$ cat src/rtl/uart_arb_pkg.sv
`default_nettype none
// ============================================================================
// Module   : uart_arb_pkg
// Brief    : Shared types and constants for the UART TX arbiter.
// Revision : 1.0
// ============================================================================
package uart_arb_pkg;

    localparam int MAX_REQ = 8;

    typedef enum logic [1:0] {
        IDLE  = 2'd0,
        GRANT = 2'd1,
        SEND  = 2'd2
    } arb_state_t;

    function automatic int idx_width(input int n);
        return (n > 1) ? $clog2(n) : 1;
    endfunction

endpackage : uart_arb_pkg
`default_nettype wire

$ cat src/rtl/uart_tx_arbiter_rr_pick.sv
`default_nettype none
// ============================================================================
// Module   : rr_pick
// Brief    : Combinational round-robin picker: first set request at or above
//            the pointer, wrapping around.
// Revision : 1.0
// ============================================================================
module rr_pick #(
    parameter int NUM_REQ = 2,
    parameter int IDX_W   = 1
) (
    input  logic [NUM_REQ-1:0] i_req,
    input  logic [IDX_W-1:0]   i_ptr,
    output logic [IDX_W-1:0]   o_winner,
    output logic               o_valid
);

    logic [IDX_W:0]   w_sum;
    logic [IDX_W-1:0] w_idx;

    // Scanning from the far end down lets the closest-to-pointer hit win last.
    always_comb begin
        o_winner = '0;
        o_valid  = 1'b0;
        w_sum    = '0;
        w_idx    = '0;
        for (int i = NUM_REQ - 1; i >= 0; i--) begin
            w_sum = {1'b0, i_ptr} + (IDX_W + 1)'(i);
            if (w_sum >= (IDX_W + 1)'(NUM_REQ)) begin
                w_sum = w_sum - (IDX_W + 1)'(NUM_REQ);
            end
            w_idx = w_sum[IDX_W-1:0];
            if (i_req[w_idx]) begin
                o_winner = w_idx;
                o_valid  = 1'b1;
            end
        end
    end

endmodule : rr_pick
`default_nettype wire

$ cat src/rtl/uart_tx_arbiter.sv
`default_nettype none
// ============================================================================
// Module   : uart_tx_arbiter
// Brief    : Packet-atomic round-robin sharing of one UART transmitter between
//            NUM_REQ byte sources, with owner-idle timeout.
// Revision : 1.0
// ============================================================================
module uart_tx_arbiter
    import uart_arb_pkg::*;
#(
    parameter int NUM_REQ        = 2,
    parameter int TIMEOUT_CYCLES = 1024
) (
    input  logic                                 i_clk,
    input  logic                                 i_reset,
    input  logic [NUM_REQ-1:0]                   i_req_stb,
    input  logic [8*NUM_REQ-1:0]                 i_req_data,
    input  logic [NUM_REQ-1:0]                   i_req_last,
    output logic [NUM_REQ-1:0]                   o_req_ack,
    output logic [7:0]                           o_tx_data,
    output logic                                 o_tx_stb,
    input  logic                                 i_tx_busy,
    output logic [idx_width(NUM_REQ)-1:0]        o_owner,
    output logic                                 o_locked,
    output logic                                 o_timeout
);

    localparam int c_IDX_W = idx_width(NUM_REQ);
    localparam int c_CNT_W = (TIMEOUT_CYCLES > 0) ? $clog2(TIMEOUT_CYCLES + 1) : 1;
    localparam bit c_TO_EN = (TIMEOUT_CYCLES > 0);
    // The terminal cycle is itself counted as idle, so release on the Nth idle cycle.
    localparam logic [c_CNT_W-1:0] c_CNT_LAST =
        (TIMEOUT_CYCLES > 0) ? c_CNT_W'(TIMEOUT_CYCLES - 1) : '0;

    arb_state_t           r_state, w_state;
    logic [c_IDX_W-1:0]   r_ptr, w_ptr;
    logic [c_IDX_W-1:0]   r_owner, w_owner;
    logic [7:0]           r_data, w_data;
    logic                 r_last, w_last;
    logic [NUM_REQ-1:0]   r_ack, w_ack;
    logic                 r_stb, w_stb;
    logic                 r_locked, w_locked;
    logic                 r_timeout, w_timeout;
    logic [c_CNT_W-1:0]   r_cnt, w_cnt;

    logic [c_IDX_W-1:0]   w_pick;
    logic                 w_pick_valid;
    logic [c_IDX_W-1:0]   w_sel_idx;
    logic [7:0]           w_sel_data;
    logic                 w_sel_last;
    logic                 w_sel_stb;
    logic [c_IDX_W-1:0]   w_ptr_inc;

    rr_pick #(
        .NUM_REQ (NUM_REQ),
        .IDX_W   (c_IDX_W)
    ) u_rr_pick (
        .i_req    (i_req_stb),
        .i_ptr    (r_ptr),
        .o_winner (w_pick),
        .o_valid  (w_pick_valid)
    );

    // In IDLE the arbitration winner is the source of interest; otherwise the owner.
    assign w_sel_idx  = (r_state == IDLE) ? w_pick : r_owner;
    assign w_sel_data = i_req_data[{w_sel_idx, 3'b000} +: 8];
    assign w_sel_last = i_req_last[w_sel_idx];
    assign w_sel_stb  = i_req_stb[w_sel_idx];
    assign w_ptr_inc  = (r_owner == c_IDX_W'(NUM_REQ - 1)) ? '0 : r_owner + 1'b1;

    always_ff @(posedge i_clk or posedge i_reset) begin
        if (i_reset) begin
            r_state   <= IDLE;
            r_ptr     <= '0;
            r_owner   <= '0;
            r_data    <= '0;
            r_last    <= 1'b0;
            r_ack     <= '0;
            r_stb     <= 1'b0;
            r_locked  <= 1'b0;
            r_timeout <= 1'b0;
            r_cnt     <= '0;
        end else begin
            r_state   <= w_state;
            r_ptr     <= w_ptr;
            r_owner   <= w_owner;
            r_data    <= w_data;
            r_last    <= w_last;
            r_ack     <= w_ack;
            r_stb     <= w_stb;
            r_locked  <= w_locked;
            r_timeout <= w_timeout;
            r_cnt     <= w_cnt;
        end
    end

    always_comb begin
        w_state   = r_state;
        w_ptr     = r_ptr;
        w_owner   = r_owner;
        w_data    = r_data;
        w_last    = r_last;
        w_ack     = '0;
        w_stb     = r_stb;
        w_locked  = r_locked;
        w_timeout = 1'b0;
        w_cnt     = r_cnt;
        case (r_state)
            IDLE: begin
                if (w_pick_valid) begin
                    w_owner          = w_pick;
                    w_data           = w_sel_data;
                    w_last           = w_sel_last;
                    w_ack[w_sel_idx] = 1'b1;
                    w_stb            = 1'b1;
                    w_locked         = 1'b1;
                    w_cnt            = '0;
                    w_state          = SEND;
                end
            end
            GRANT: begin
                // Timeout takes priority over an owner byte arriving on the same cycle.
                if (c_TO_EN && (r_cnt == c_CNT_LAST)) begin
                    w_timeout = 1'b1;
                    w_locked  = 1'b0;
                    w_ptr     = w_ptr_inc;
                    w_state   = IDLE;
                end else if (w_sel_stb) begin
                    w_data           = w_sel_data;
                    w_last           = w_sel_last;
                    w_ack[w_sel_idx] = 1'b1;
                    w_stb            = 1'b1;
                    w_state          = SEND;
                end else begin
                    w_cnt = r_cnt + 1'b1;
                end
            end
            SEND: begin
                if (!i_tx_busy) begin
                    w_stb = 1'b0;
                    if (r_last) begin
                        w_locked = 1'b0;
                        w_ptr    = w_ptr_inc;
                        w_state  = IDLE;
                    end else begin
                        w_cnt   = '0;
                        w_state = GRANT;
                    end
                end
            end
            default: begin
                w_state = IDLE;
            end
        endcase
    end

    assign o_req_ack = r_ack;
    assign o_tx_data = r_data;
    assign o_tx_stb  = r_stb;
    assign o_owner   = r_owner;
    assign o_locked  = r_locked;
    assign o_timeout = r_timeout;

endmodule : uart_tx_arbiter
`default_nettype wire
$ cat config.mk
export PLATFORM = ihp-sg13g2
export DESIGN_NAME = uart_tx_arbiter
export DESIGN_NICKNAME = d
export VERILOG_FILES = /design/src/rtl/uart_arb_pkg.sv /design/src/rtl/uart_tx_arbiter_rr_pick.sv /design/src/rtl/uart_tx_arbiter.sv
export SDC_FILE = /design/constraint.sdc
export NUM_CORES = 1
export LEC_CHECK = 0
export ABC_CLOCK_PERIOD_IN_PS = 1400
export BUFFER_PORTS_ARGS = -buffer_cell sg13g2_buf_2
export CORE_UTILIZATION = 51
export CTS_BUF_LIST = sg13g2_buf_2 sg13g2_buf_4 sg13g2_buf_8
export DETAILED_ROUTE_END_ITERATION = 8
export PLACE_DENSITY = 0.77
export SLEW_MARGIN = 0
export SYNTH_ARGS = -nofsm -noshare
export SYNTH_HDL_FRONTEND = slang
export SYNTH_HIERARCHICAL = 1
export SYNTH_SLANG_ARGS = --single-unit
$ cat constraint.sdc
create_clock -name i_clk -period 1.4 [get_ports i_clk]
set_clock_uncertainty 0.1 [all_clocks]
set_input_delay 0.28 -clock i_clk [delete_from_list [all_inputs] [get_ports i_clk]]
set_output_delay 0.28 -clock i_clk [all_outputs]
set_load 0.02 [all_outputs]
# --- Word-level counts from Yosys, hierarchy flattened ---
# Index checks and enable logic that the tools add are counted.
totals:
  word_cells: 103
  out_inout_bits: 14
  input_bits: 23
  register_bits: 29
classes:
  n_lt_le_gt_ge: 6
  mux: 57
  eq_ne: 12
  addsub: 5
  shift: 1
  reduce_logical: 12
ops:
  columns: ["cell", "n"]
  rows:
  - ["$mux 11", 5]
  - ["$mux 1", 33]
  - ["$pmux 11 s3", 1]
  - ["$mux 8", 3]
  - ["$pmux 8 s2", 1]
  - ["$shiftx 16x5->8", 1]
  - ["$mux 2", 7]
  - ["$ne 2x2->1 const B", 7]
  - ["$add 11x1->11 const B", 1]
  - ["$eq 11x10->1 const B", 1]
  - ["$reduce_and 5->1", 2]
  - ["$reduce_and 4->1", 2]
  - ["$lt 1x2->1 const B", 3]
  - ["$pmux 1 s3", 2]
  - ["$pmux 2 s3", 1]
  - ["$reduce_and 6->1", 1]
  - ["$pmux 1 s2", 2]
  - ["$pmux 2 s2", 1]
  - ["$reduce_bool 2->1", 2]
  - ["$ne 3x3->1 const B", 1]
  - ["$reduce_and 3->1", 1]
  - ["$reduce_bool 3->1", 1]
  - ["$add 1x1->2 const B", 1]
  - ["$eq 2x1->1 const B", 1]
  - ["other kinds (11)", 12]

# --- Longest topological paths before layout ---
# Gate-level depths: netlist (run 1).
depth:
  depth_word: 15
  ltp_mapped: 7
  depth_no_buf: 6

# --- By module ---
# The synthesis (run 1) kept the hierarchy.
by_module_without_submodules:
  columns: ["module", "seq_area_each_um2", "cells_each", "n_inst", "area_each_um2"]
  rows:
  - ["uart_tx_arbiter", 1420.7, 152, 1, 2748.8]
  - ["rr_pick", 0.0, 3, 1, 27.2]

# --- Least setup slack after synthesis (run 1) ---
# OpenSTA, ideal clock, no wires.
synth_path:
  path_type: "reg2reg"
  start: "register r_owner, in the netlist o_owner"
  end: "register r_cnt[6]"
  arrival_time_ns: 0.989
  path_buffers: 0
  t_required_ns: 1.177
  setup_time_ns: 0.123
  path_slack_ns: 0.188
  path_stages_with_launch: 6
  period_less_slack_ns: 1.212
  path_cell_list: "dfrbpq_1 > mux2_1 > nor2_1 > a21o_1 > nand2_1 > mux2_2"
synth_between:
  elab_chain_len: 5
synth_rtl:
  columns: ["item", "line", "text"]
  rows:
  - ["start, declared", "uart_tx_arbiter.sv:37", "logic [c_IDX_W-1:0] r_owner, w_owner;"]
  - ["start signal, assigned", "uart_tx_arbiter.sv:86", "r_owner <= w_owner;"]
  - ["$mux 1", "uart_tx_arbiter.sv:65", "assign w_sel_idx = (r_state == IDLE) ? w_pick : r_owner;"]
  - ["$mux 1 (implied by the code) (2 in series)", "uart_tx_arbiter.sv:68", "assign w_sel_stb = i_req_stb[w_sel_idx];"]
  - ["$ne 2x2->1 (no source line)", null, null]
  - ["$reduce_and 6->1 (no source line)", null, null]
  - ["end signal, assigned", "uart_tx_arbiter.sv:93", "r_cnt <= w_cnt;"]
  - ["end, declared", "uart_tx_arbiter.sv:44", "logic [c_CNT_W-1:0] r_cnt, w_cnt;"]
# No other way between the ends. The select of a mux whose other input is x is not followed.
# A chain may end at the register's enable or synchronous reset.

# --- Final worst setup path (run 1) ---
layout_path:
  start: "register r_cnt[8]"
  end: "register r_cnt[6]"
layout_between:
  elab_chain_len: 3
layout_rtl:
  columns: ["item", "line", "text"]
  rows:
  - ["$eq 11x10->1", "uart_tx_arbiter.sv:123", "if (c_TO_EN && (r_cnt == c_CNT_LAST)) begin"]
  - ["$ne 2x2->1 (no source line)", null, null]
  - ["$reduce_and 6->1 (no source line)", null, null]
# No other way between the ends.

==> results of run 1 <==
## logic make-up (layout without fill, tap and decap cells)
group	count (synthesis)	in the layout	share of synthesized area, %
and+or+nand+nor	53	53	17.6
AOI/OAI and AO/OA	38	38	13.3
DFF	29	29	51.2
muxes	22	22	14.4
buffers and inverters	13	74	3.40
## registers in the layout, indices dropped and copies added, names as in the netlist
name and count:
o_tx_data 8, r_cnt 11, o_req_ack 2, o_owner 1, r_state 2, r_last 1
r_ptr 1, o_timeout 1, o_tx_stb 1, o_locked 1
## worst max-delay path, cell delays in order, from the launching register on
cell	delay, ps
dfrbpq_1	230
nand3b_1	250
o21ai_1	150
buf_1	190
o21ai_1	90
nand2_1	60
mux2_2	100
## worst max-delay path by stage
stage,from,end,slack (ps),depth (start not counted)
floorplan,o_owner$_DFFE_PP0P_,r_cnt[6]$_DFFE_PP0P_,190,5
finish,r_cnt[8]$_DFFE_PP0P_,r_cnt[6]$_DFFE_PP0P_,110,6
CTS,r_state[0]$_DFFE_PP0P_,r_cnt[9]$_DFFE_PP0P_,120,5
global placement,i_req_stb[0],o_tx_data[0]$_DFFE_PP0P_,130,6
detailed placement,i_req_stb[0],r_cnt[6]$_DFFE_PP0P_,90,6
global route,r_cnt[8]$_DFFE_PP0P_,r_cnt[4]$_DFFE_PP0P_,20,5
## stage by stage
step | utilization [%] | total power (uW) | area [um2] | setup slack [ps] | instances
after global routing | 63.5 | 3250 | 3350 | 15.2 | 216
final | 63.5 | 3090 | 3350 | 113 | 216
after CTS | 63.4 | 3100 | 3350 | 118 | 216
after floorplan | - | 2310 | 2780 | 188 | 155
after detailed placement | 60.6 | 2650 | 3200 | 91.9 | 204
after global placement | 60.6 | 2610 | 3200 | 134 | 204
## cell type report
class                           count  share of cell area [%]
Clock inverter                      3                   0.488
Timing Repair Buffer               52                    13.8
Sequential cell                    29                    42.4
Clock buffer                        9                    3.90
Multi-Input combinational cell    113                    37.8
Inverter                           10                    1.63
## synthesized netlist by cell type, drive strengths merged
cell type  instances  area share [%]
dfrbpq            29              51
mux2              22              14
o21ai             21             6.9
nand2             14             3.7
a21oi             10             3.3
inv               10             2.0
nor2               8             2.1
nand3              7             2.3
a21o               5             2.3
nor2b              4             1.3
or2                4             1.3
and2               3            0.98
buf                3             1.4
nor4               3             2.0
nand2b             2            0.65
nand3b             2            0.92
nand4              2            0.78
nor3               2            0.65
a221oi             1            0.52
a22oi              1            0.39
and4               1            0.52
or3                1            0.52
## power by group through the flow
stage,sequential (uW),combinational [uW],clock (uW)
global route,1620,1140,490
finish,1590,1050,444
detailed placement,1610,1040,0
floorplan,1660,653,0
global placement,1600,1020,0
CTS,1600,1050,456
## metal layers
layer	vias to the layer above	global-route usage, %	wire [um]
Metal4	0	0.445	293
Metal2	633	17.9	2920
Metal1	693	-	-
Metal3	62	9.13	2110
Metal5	-	0	0
==> impl_metrics.ini, run 1 <==
[worst_setup_path]
worstRegToRegCells = 6
crit_path_start_kind = register
cp_data_required_time_ps = 1400
rr_endpoint = r_cnt[6]$_DFFE_PP0P_
crit_path_end_kind = register
criticalPathCategory = reg -> reg
ff2ff_setup_slack_ps = 110
arrival_ps = 1290
crit_fanout = 7
rr_startpoint = r_cnt[8]$_DFFE_PP0P_

[logic_synthesis]
synth_area_mm2 = 0.00278
syn-instance-count = 155
ys_seq_area_share_pct = 51.2
yosys_warnings = 4
avgSynthCellArea_um2 = 17.9
ys_ff_latch = 29
synth_nets = 178
synthDistinctLibCells = 26

[sta]
whs_ps = 188
drv_slew = 0
max_slew_margin_pct = 88.6
drv_fanout = 0
fin_crit_sh_pct = 91.9
worst_pin_slew_ps = 286
rsz0062_at_grt = no
fmax_mhz = 777
period_minus_slack_ps = 1290
setup-violations-final = 0
finalSetupTns_ps = 0
hold_violations = 0

[finish]
multiInputGateArea_mm2 = 0.00126
syn2layout_area_growth_pct = 20.7
nNetsFinal = 238
fillers = 263
final_common_cell = buf_2
antenna_cells = 0
final_cell_mix = 38 x buf_2, 29 x dfrbpq_1, 21 x mux2_1, 21 x o21ai_1, 14 x nand2_1
regArea_mm2 = 0.00142
drive_gt1_share_pct = 24.5

[clock_network]
clock_sinks = 29
clk_pin_slew_ps = 40
clock_path_buffers = 2
cts_resized = 0
cts_buffers = 9
htreeDepth = 3
cts_hold_buf = 0
cts_tree = built
cts_root_buf = buf_4
postCtsSetupBuffers = 0
clkLatencyLatePin_ps = 220

[run_status]
status = finished clean

[floorplanning]
std_cell_rows = 19
initial_utilization_pct = 52.6
die_h_um = 109
ios = 37
core_mm2 = 0.00527
die_area_mm2 = 0.0118
fp.dieW_um = 109
taps = 0

[power]
power_leakage_uw = 0.141
powerDensity_mw_per_mm2 = 922
power.share.sequential_pct = 51.6
p_comb_share_pct = 34.0
pwr-share-clk_pct = 14.4
p_int_uw = 2240
p_sw_uw = 845
peakVddDrop_mv = 3.08
power.share.switching_pct = 27.4

[worst_hold_path]
hold_path_end = o_req_ack[1]$_DFF_PP0_
hold_path_class = in -> reg
hp-start = i_req_stb[1]
hold_depth = 3

[route]
via_per_inst = 6.43
dr.pass1.iters = 4
ant_nets = 0
finalWirelength_um = 5330
via_count = 1388
drt-initial-drc-count = 68
wire_per_inst_um = 24.7
remaining_drc_errors = 0

[placement]
hpwl_um = 4210
gp_congestion = 0.507
io_buffers = 36

[global_route]
first_global_vias = 1354
antenna_found_initial = 0
grt_overflow = 0
grt_first_pass_wirelength_um = 8450
grt_max_degree = 9
groute.usage.overall_pct = 6.56

[run]
max-cap-violations = 0
Note: power is estimated with default switching activity, not from simulation.
==> run 2: changes to the inputs <==
--- a/config.mk
+++ b/config.mk
@@ -7,10 +7,13 @@
 export LEC_CHECK = 0
 export ABC_CLOCK_PERIOD_IN_PS = 1400
 export BUFFER_PORTS_ARGS = -buffer_cell sg13g2_buf_2
-export CORE_UTILIZATION = 51
+export CELL_PAD_IN_SITES_DETAIL_PLACEMENT = 1
+export CELL_PAD_IN_SITES_GLOBAL_PLACEMENT = 1
+export CORE_UTILIZATION = 44
 export CTS_BUF_LIST = sg13g2_buf_2 sg13g2_buf_4 sg13g2_buf_8
 export DETAILED_ROUTE_END_ITERATION = 8
-export PLACE_DENSITY = 0.77
+export GPL_ROUTABILITY_DRIVEN = 0
+export PLACE_DENSITY_LB_ADDON = 0.1
 export SLEW_MARGIN = 0
 export SYNTH_ARGS = -nofsm -noshare
 export SYNTH_HDL_FRONTEND = slang
==> run 2 against run 1 <==
Cell area rose by 1.4%. Register-to-register slack barely moved. Clock power rose by 2%. Maximum frequency barely moved. First-iteration DRC count rose by 7.4%.
==> impl_metrics.ini, run 2 (synthesis gave the netlist of run 1 again) <==
[route]
ant_nets = 0
metal4_length_um = 121
wl_metal3_um = 2580
drt-initial-drc-count = 73
dr.pass1.iters = 4
metal2_length_um = 3210
remaining_drc_errors = 0
finalWirelength_um = 5900
wire_per_inst_um = 26.7
via_count = 1351
via_per_inst = 6.11

[worst_setup_path]
crit_path_start_kind = register
worstRegToRegCells = 6
crit_path_end_kind = register
ff2ff_setup_slack_ps = 110
arrival_ps = 1290
cp_data_required_time_ps = 1400
criticalPathCategory = reg -> reg
rr_startpoint = r_state[0]$_DFFE_PP0P_
rr_endpoint = r_cnt[7]$_DFFE_PP0P_
crit_fanout = 7

[clock_network]
cts_buffers = 9
cts_resized = 0
cts_tree = built
clk_pin_slew_ps = 40
cts_hold_buf = 0
postCtsSetupBuffers = 0
clkLatencyLatePin_ps = 220
cts_root_buf = buf_4
htreeDepth = 3
clock_path_buffers = 2
clock_sinks = 29

[run_status]
status = finished clean

[worst_hold_path]
hold_path_end = o_req_ack[1]$_DFF_PP0_
hp-start = i_req_stb[1]
hold_path_class = in -> reg
hold_depth = 3

[sta]
setup-violations-final = 0
hold_violations = 0
whs_ps = 171
fmax_mhz = 776
period_minus_slack_ps = 1290
fin_crit_sh_pct = 92.0
worst_pin_slew_ps = 302
drv_slew = 0
finalSetupTns_ps = 0
rsz0062_at_grt = no
max_slew_margin_pct = 88.0
drv_fanout = 0

[floorplanning]
taps = 0
die_h_um = 114
ios = 37
core_mm2 = 0.00595
die_area_mm2 = 0.0131
std_cell_rows = 20
fp.dieW_um = 114
initial_utilization_pct = 46.6

[finish]
multiInputGateArea_mm2 = 0.00127
drive_gt1_share_pct = 24.9
final_cell_mix = 38 x buf_2, 29 x dfrbpq_1, 21 x mux2_1, 21 x o21ai_1, 17 x buf_1
fillers = 411
largest_register_ffs = 11
antenna_cells = 0
final_common_cell = buf_2
largest-register = r_cnt
nNetsFinal = 243
regArea_mm2 = 0.00142
syn2layout_area_growth_pct = 22.3

[power]
p_int_uw = 2260
power.share.sequential_pct = 50.5
p_comb_share_pct = 35.1
power_leakage_uw = 0.156
peakVddDrop_mv = 7.16
powerDensity_mw_per_mm2 = 923
pwr-share-clk_pct = 14.4
power.share.switching_pct = 27.9
p_sw_uw = 873

[global_route]
groute.usage.overall_pct = 6.74
antenna_found_initial = 0
grt_first_pass_wirelength_um = 9420
grt_max_degree = 9
grt_overflow = 0
first_global_vias = 1471

[placement]
hpwl_um = 4720
io_buffers = 36

[run]
max-cap-violations = 0
run 2: cell types whose count changed in the layout (fill, tap and decap cells not counted):
cell / delta
a21o_2: +1
buf_1: +4
buf_4: +1
a21o_1: -1
run 2: worst max-delay path by stage:
stage | startpoint | slack, ps | depth (start not counted) | to
after CTS | r_state[0]$_DFFE_PP0P_ | 110 | 6 | r_cnt[9]$_DFFE_PP0P_
after global placement | i_req_stb[1] | 110 | 7 | r_cnt[6]$_DFFE_PP0P_
after detailed placement | i_req_stb[1] | 40 | 7 | r_cnt[9]$_DFFE_PP0P_
after floorplan | o_owner$_DFFE_PP0P_ | 190 | 5 | r_cnt[6]$_DFFE_PP0P_
after global routing | r_state[0]$_DFFE_PP0P_ | 30 | 6 | r_cnt[7]$_DFFE_PP0P_
final | r_state[0]$_DFFE_PP0P_ | 110 | 6 | r_cnt[7]$_DFFE_PP0P_
run 2: layer usage:
metal | vias up | track usage, % | part of all wire (%)
Metal5 | - | 0 | 0
Metal4 | 0 | 0 | 2.0
Metal3 | 28 | 10.6 | 44
Metal2 | 614 | 17.2 | 54
Metal1 | 709 | - | -
run 2: area by class of cell:
class                           count  area share, %
Timing Repair Buffer               57           14.9
Multi-Input combinational cell    113           37.3
Clock buffer                        9           3.85
Clock inverter                      3          0.481
Sequential cell                    29           41.8
Inverter                           10           1.60
run 2: stage by stage:
| step | std cells | setup slack [ps] | instance area (um2) | util [%] | power [uW] |
|---|---|---|---|---|---|
| after global placement | 209 | 107 | 3240 | 54.5 | 2650 |
| after CTS | 221 | 106 | 3390 | 57.0 | 3160 |
| after floorplan | 155 | 188 | 2780 | - | 2310 |
| after global routing | 221 | 26.3 | 3390 | 57.0 | 3320 |
| final | 221 | 112 | 3390 | 57.0 | 3130 |
| after detailed placement | 209 | 43.1 | 3240 | 54.5 | 2700 |
run 2: power by group through the flow:
| stage | Sequential [uW] | Combinational (uW) | Clock [uW] |
|---|---|---|---|
| 3_3_place_gp | 1590 | 1060 | 0 |
| 5_1_grt | 1610 | 1210 | 499 |
| 3_5_place_dp | 1590 | 1110 | 0 |
| 2_1_floorplan | 1660 | 653 | 0 |
| 4_1_cts | 1590 | 1110 | 464 |
| 6_report | 1580 | 1100 | 451 |
run 2: worst max-delay path, stage by stage, from the launching register on:
cell	delay [ps]
dfrbpq_1	260
nand2b_1	150
buf_1	140
or2_1	180
nor3_1	170
a21oi_1	110
nor2b_1	60
==> run 3: changes to the inputs <==
--- a/config.mk
+++ b/config.mk
@@ -7,7 +7,7 @@
 export LEC_CHECK = 0
 export ABC_CLOCK_PERIOD_IN_PS = 1400
 export BUFFER_PORTS_ARGS = -buffer_cell sg13g2_buf_2
-export CELL_PAD_IN_SITES_DETAIL_PLACEMENT = 1
+export CELL_PAD_IN_SITES_DETAIL_PLACEMENT = 0
 export CELL_PAD_IN_SITES_GLOBAL_PLACEMENT = 1
 export CORE_UTILIZATION = 44
 export CTS_BUF_LIST = sg13g2_buf_2 sg13g2_buf_4 sg13g2_buf_8
==> run 3 against run 2 <==
Flip-flop and latch count unchanged. Non-clock buffer count unchanged. Via count increased by 0.30%. Maximum frequency increased by 1.3%. First-iteration DRC count decreased by 26%. Core utilization decreased by 0.091 points. Die area unchanged. Total power decreased by 0.85%. Cell area decreased by 0.16%. Sequential share of layout area increased by 0.067 points. Critical path depth unchanged. Critical endpoint is now o_tx_data[4]$_DFFE_PP0P_.
==> impl_metrics.ini, run 3 (synthesis gave the netlist of run 1 again) <==
[sta]
max_slew_margin_pct = 87.0
whs_ps = 178
worst_pin_slew_ps = 327
hold_violations = 0
drv_slew = 0
period_minus_slack_ps = 1270
rsz0062_at_grt = yes
worst_slack_ps = 128
fmax_mhz = 786
drv_fanout = 0
setup-violations-final = 0
fin_crit_sh_pct = 90.8

[route]
metal4_length_um = 180
dr.pass1.iters = 4
drt-initial-drc-count = 54
finalWirelength_um = 5420
via_count = 1355
ant_nets = 0
via_per_inst = 6.13
remaining_drc_errors = 0
wl_metal3_um = 2540
metal2_length_um = 2700
wire_per_inst_um = 24.5

[floorplanning]
core_mm2 = 0.00595
std_cell_rows = 20
ios = 37
taps = 0
initial_utilization_pct = 46.6
fp.dieW_um = 114
die_h_um = 114
die_area_mm2 = 0.0131

[finish]
drive_gt1_share_pct = 24.0
syn2layout_area_growth_pct = 22.1
final_core_util_pct = 57.0
final_cell_mix = 38 x buf_2, 29 x dfrbpq_1, 21 x mux2_1, 21 x o21ai_1, 17 x buf_1
largest_register_ffs = 11
fillers = 329
nNetsFinal = 243
antenna_cells = 0
final_common_cell = buf_2
largest-register = r_cnt

[clock_network]
htreeDepth = 3
cts_hold_buf = 0
clk_pin_slew_ps = 40
clock_path_buffers = 2
cts_resized = 0
cts_root_buf = buf_4
cts_tree = built
clkLatencyLatePin_ps = 220
cts_buffers = 9
clock_sinks = 29

[power]
peakVddDrop_mv = 6.73
p_sw_uw = 851
p_int_uw = 2260
power.share.sequential_pct = 50.8
power.share.switching_pct = 27.4
p_comb_share_pct = 34.9
power_leakage_uw = 0.178
powerDensity_mw_per_mm2 = 917
pwr-share-clk_pct = 14.4

[global_route]
groute.usage.overall_pct = 6.17
grt_overflow = 0
first_global_vias = 1432
antenna_found_initial = 0
grt_max_degree = 9
grt_first_pass_wirelength_um = 8570

[worst_setup_path]
crit_fanout = 8
crit_start = r_cnt[6]$_DFFE_PP0P_
crit_path_start_kind = register
crit_end = o_tx_data[4]$_DFFE_PP0P_
rr_endpoint = o_tx_data[4]$_DFFE_PP0P_
cp_data_required_time_ps = 1400
ff2ff_setup_slack_ps = 130
arrival_ps = 1270
crit_path_end_kind = register
worstRegToRegCells = 6
criticalPathCategory = reg -> reg
rr_startpoint = r_cnt[6]$_DFFE_PP0P_

[placement]
io_buffers = 36
hpwl_um = 4200
preCtsSetupSlack_ps = 71.2

[worst_hold_path]
hold_path_class = in -> reg

[run]
max-cap-violations = 0

[run_status]
status = finished clean
-- run 3: timing repair --
| action | CTS | global route |
|---|---|---|
| hold endpoints to repair | 0 | 0 |
| endpoints found under the setup margin | 0 | 9 |
| setup buffers | 0 | 0 |
-- run 3: per-stage QoR --
step / instances / cell area [um2] / total power [uW] / TNS (ps)
2_1_floorplan: 155 / 2780 / 2310 / 0
3_3_place_gp: 209 / 3240 / 2650 / 0
3_5_place_dp: 209 / 3240 / 2680 / 0
4_1_cts: 221 / 3390 / 3140 / 0
5_1_grt: 221 / 3390 / 3290 / -0.170
6_report: 221 / 3390 / 3110 / 0
-- run 3: how the worst min path moves through the flow --
stage | cells past startpoint | endpoint | from | slack (ps)
global route | 3 | r_state[1]$_DFFE_PP0P_ | i_tx_busy | 170
finish | 3 | o_req_ack[1]$_DFF_PP0_ | i_req_stb[1] | 180
floorplan | 2 | r_cnt[10]$_DFFE_PP0P_ | r_cnt[10]$_DFFE_PP0P_ | 160
global placement | 2 | r_cnt[10]$_DFFE_PP0P_ | r_cnt[10]$_DFFE_PP0P_ | 180
CTS | 3 | o_req_ack[1]$_DFF_PP0_ | i_req_stb[1] | 160
detailed placement | 2 | r_cnt[10]$_DFFE_PP0P_ | r_cnt[10]$_DFFE_PP0P_ | 180
-- run 3: power by group through the flow --
| stage | clock network (uW) | registers (uW) | logic (uW) |
|---|---|---|---|
| after floorplan | 0 | 1660 | 653 |
| after global placement | 0 | 1590 | 1060 |
| after detailed placement | 0 | 1580 | 1100 |
| after CTS | 464 | 1580 | 1090 |
| after global routing | 497 | 1610 | 1180 |
| final | 446 | 1580 | 1080 |
-- run 3: cell type report --
class,instances,area [um2],area share [%]
clock buffers,9,131,3.85
multi-input cells,113,1260,37.2
clock inverters,3,16.3,0.482
repair buffers,57,506,14.9
flip-flops and latches,29,1420,41.9
inverters,10,54.4,1.61
-- run 3: per-layer routing --
metal / global-route usage (%) / part of all wire (%) / vias up
Metal3: 10.4 / 47 / 40
Metal1: - / - / 707
Metal2: 14.8 / 50 / 608
Metal5: 0 / 0 / -
Metal4: 0 / 3.3 / 0
-- run 3: worst max-delay path, stage by stage (launching register included) --
cell      delay [ps]
dfrbpq_1         210
nand4_1           70
buf_1            130
nor4_2            70
nor4_2           210
buf_4            190
mux2_1           170
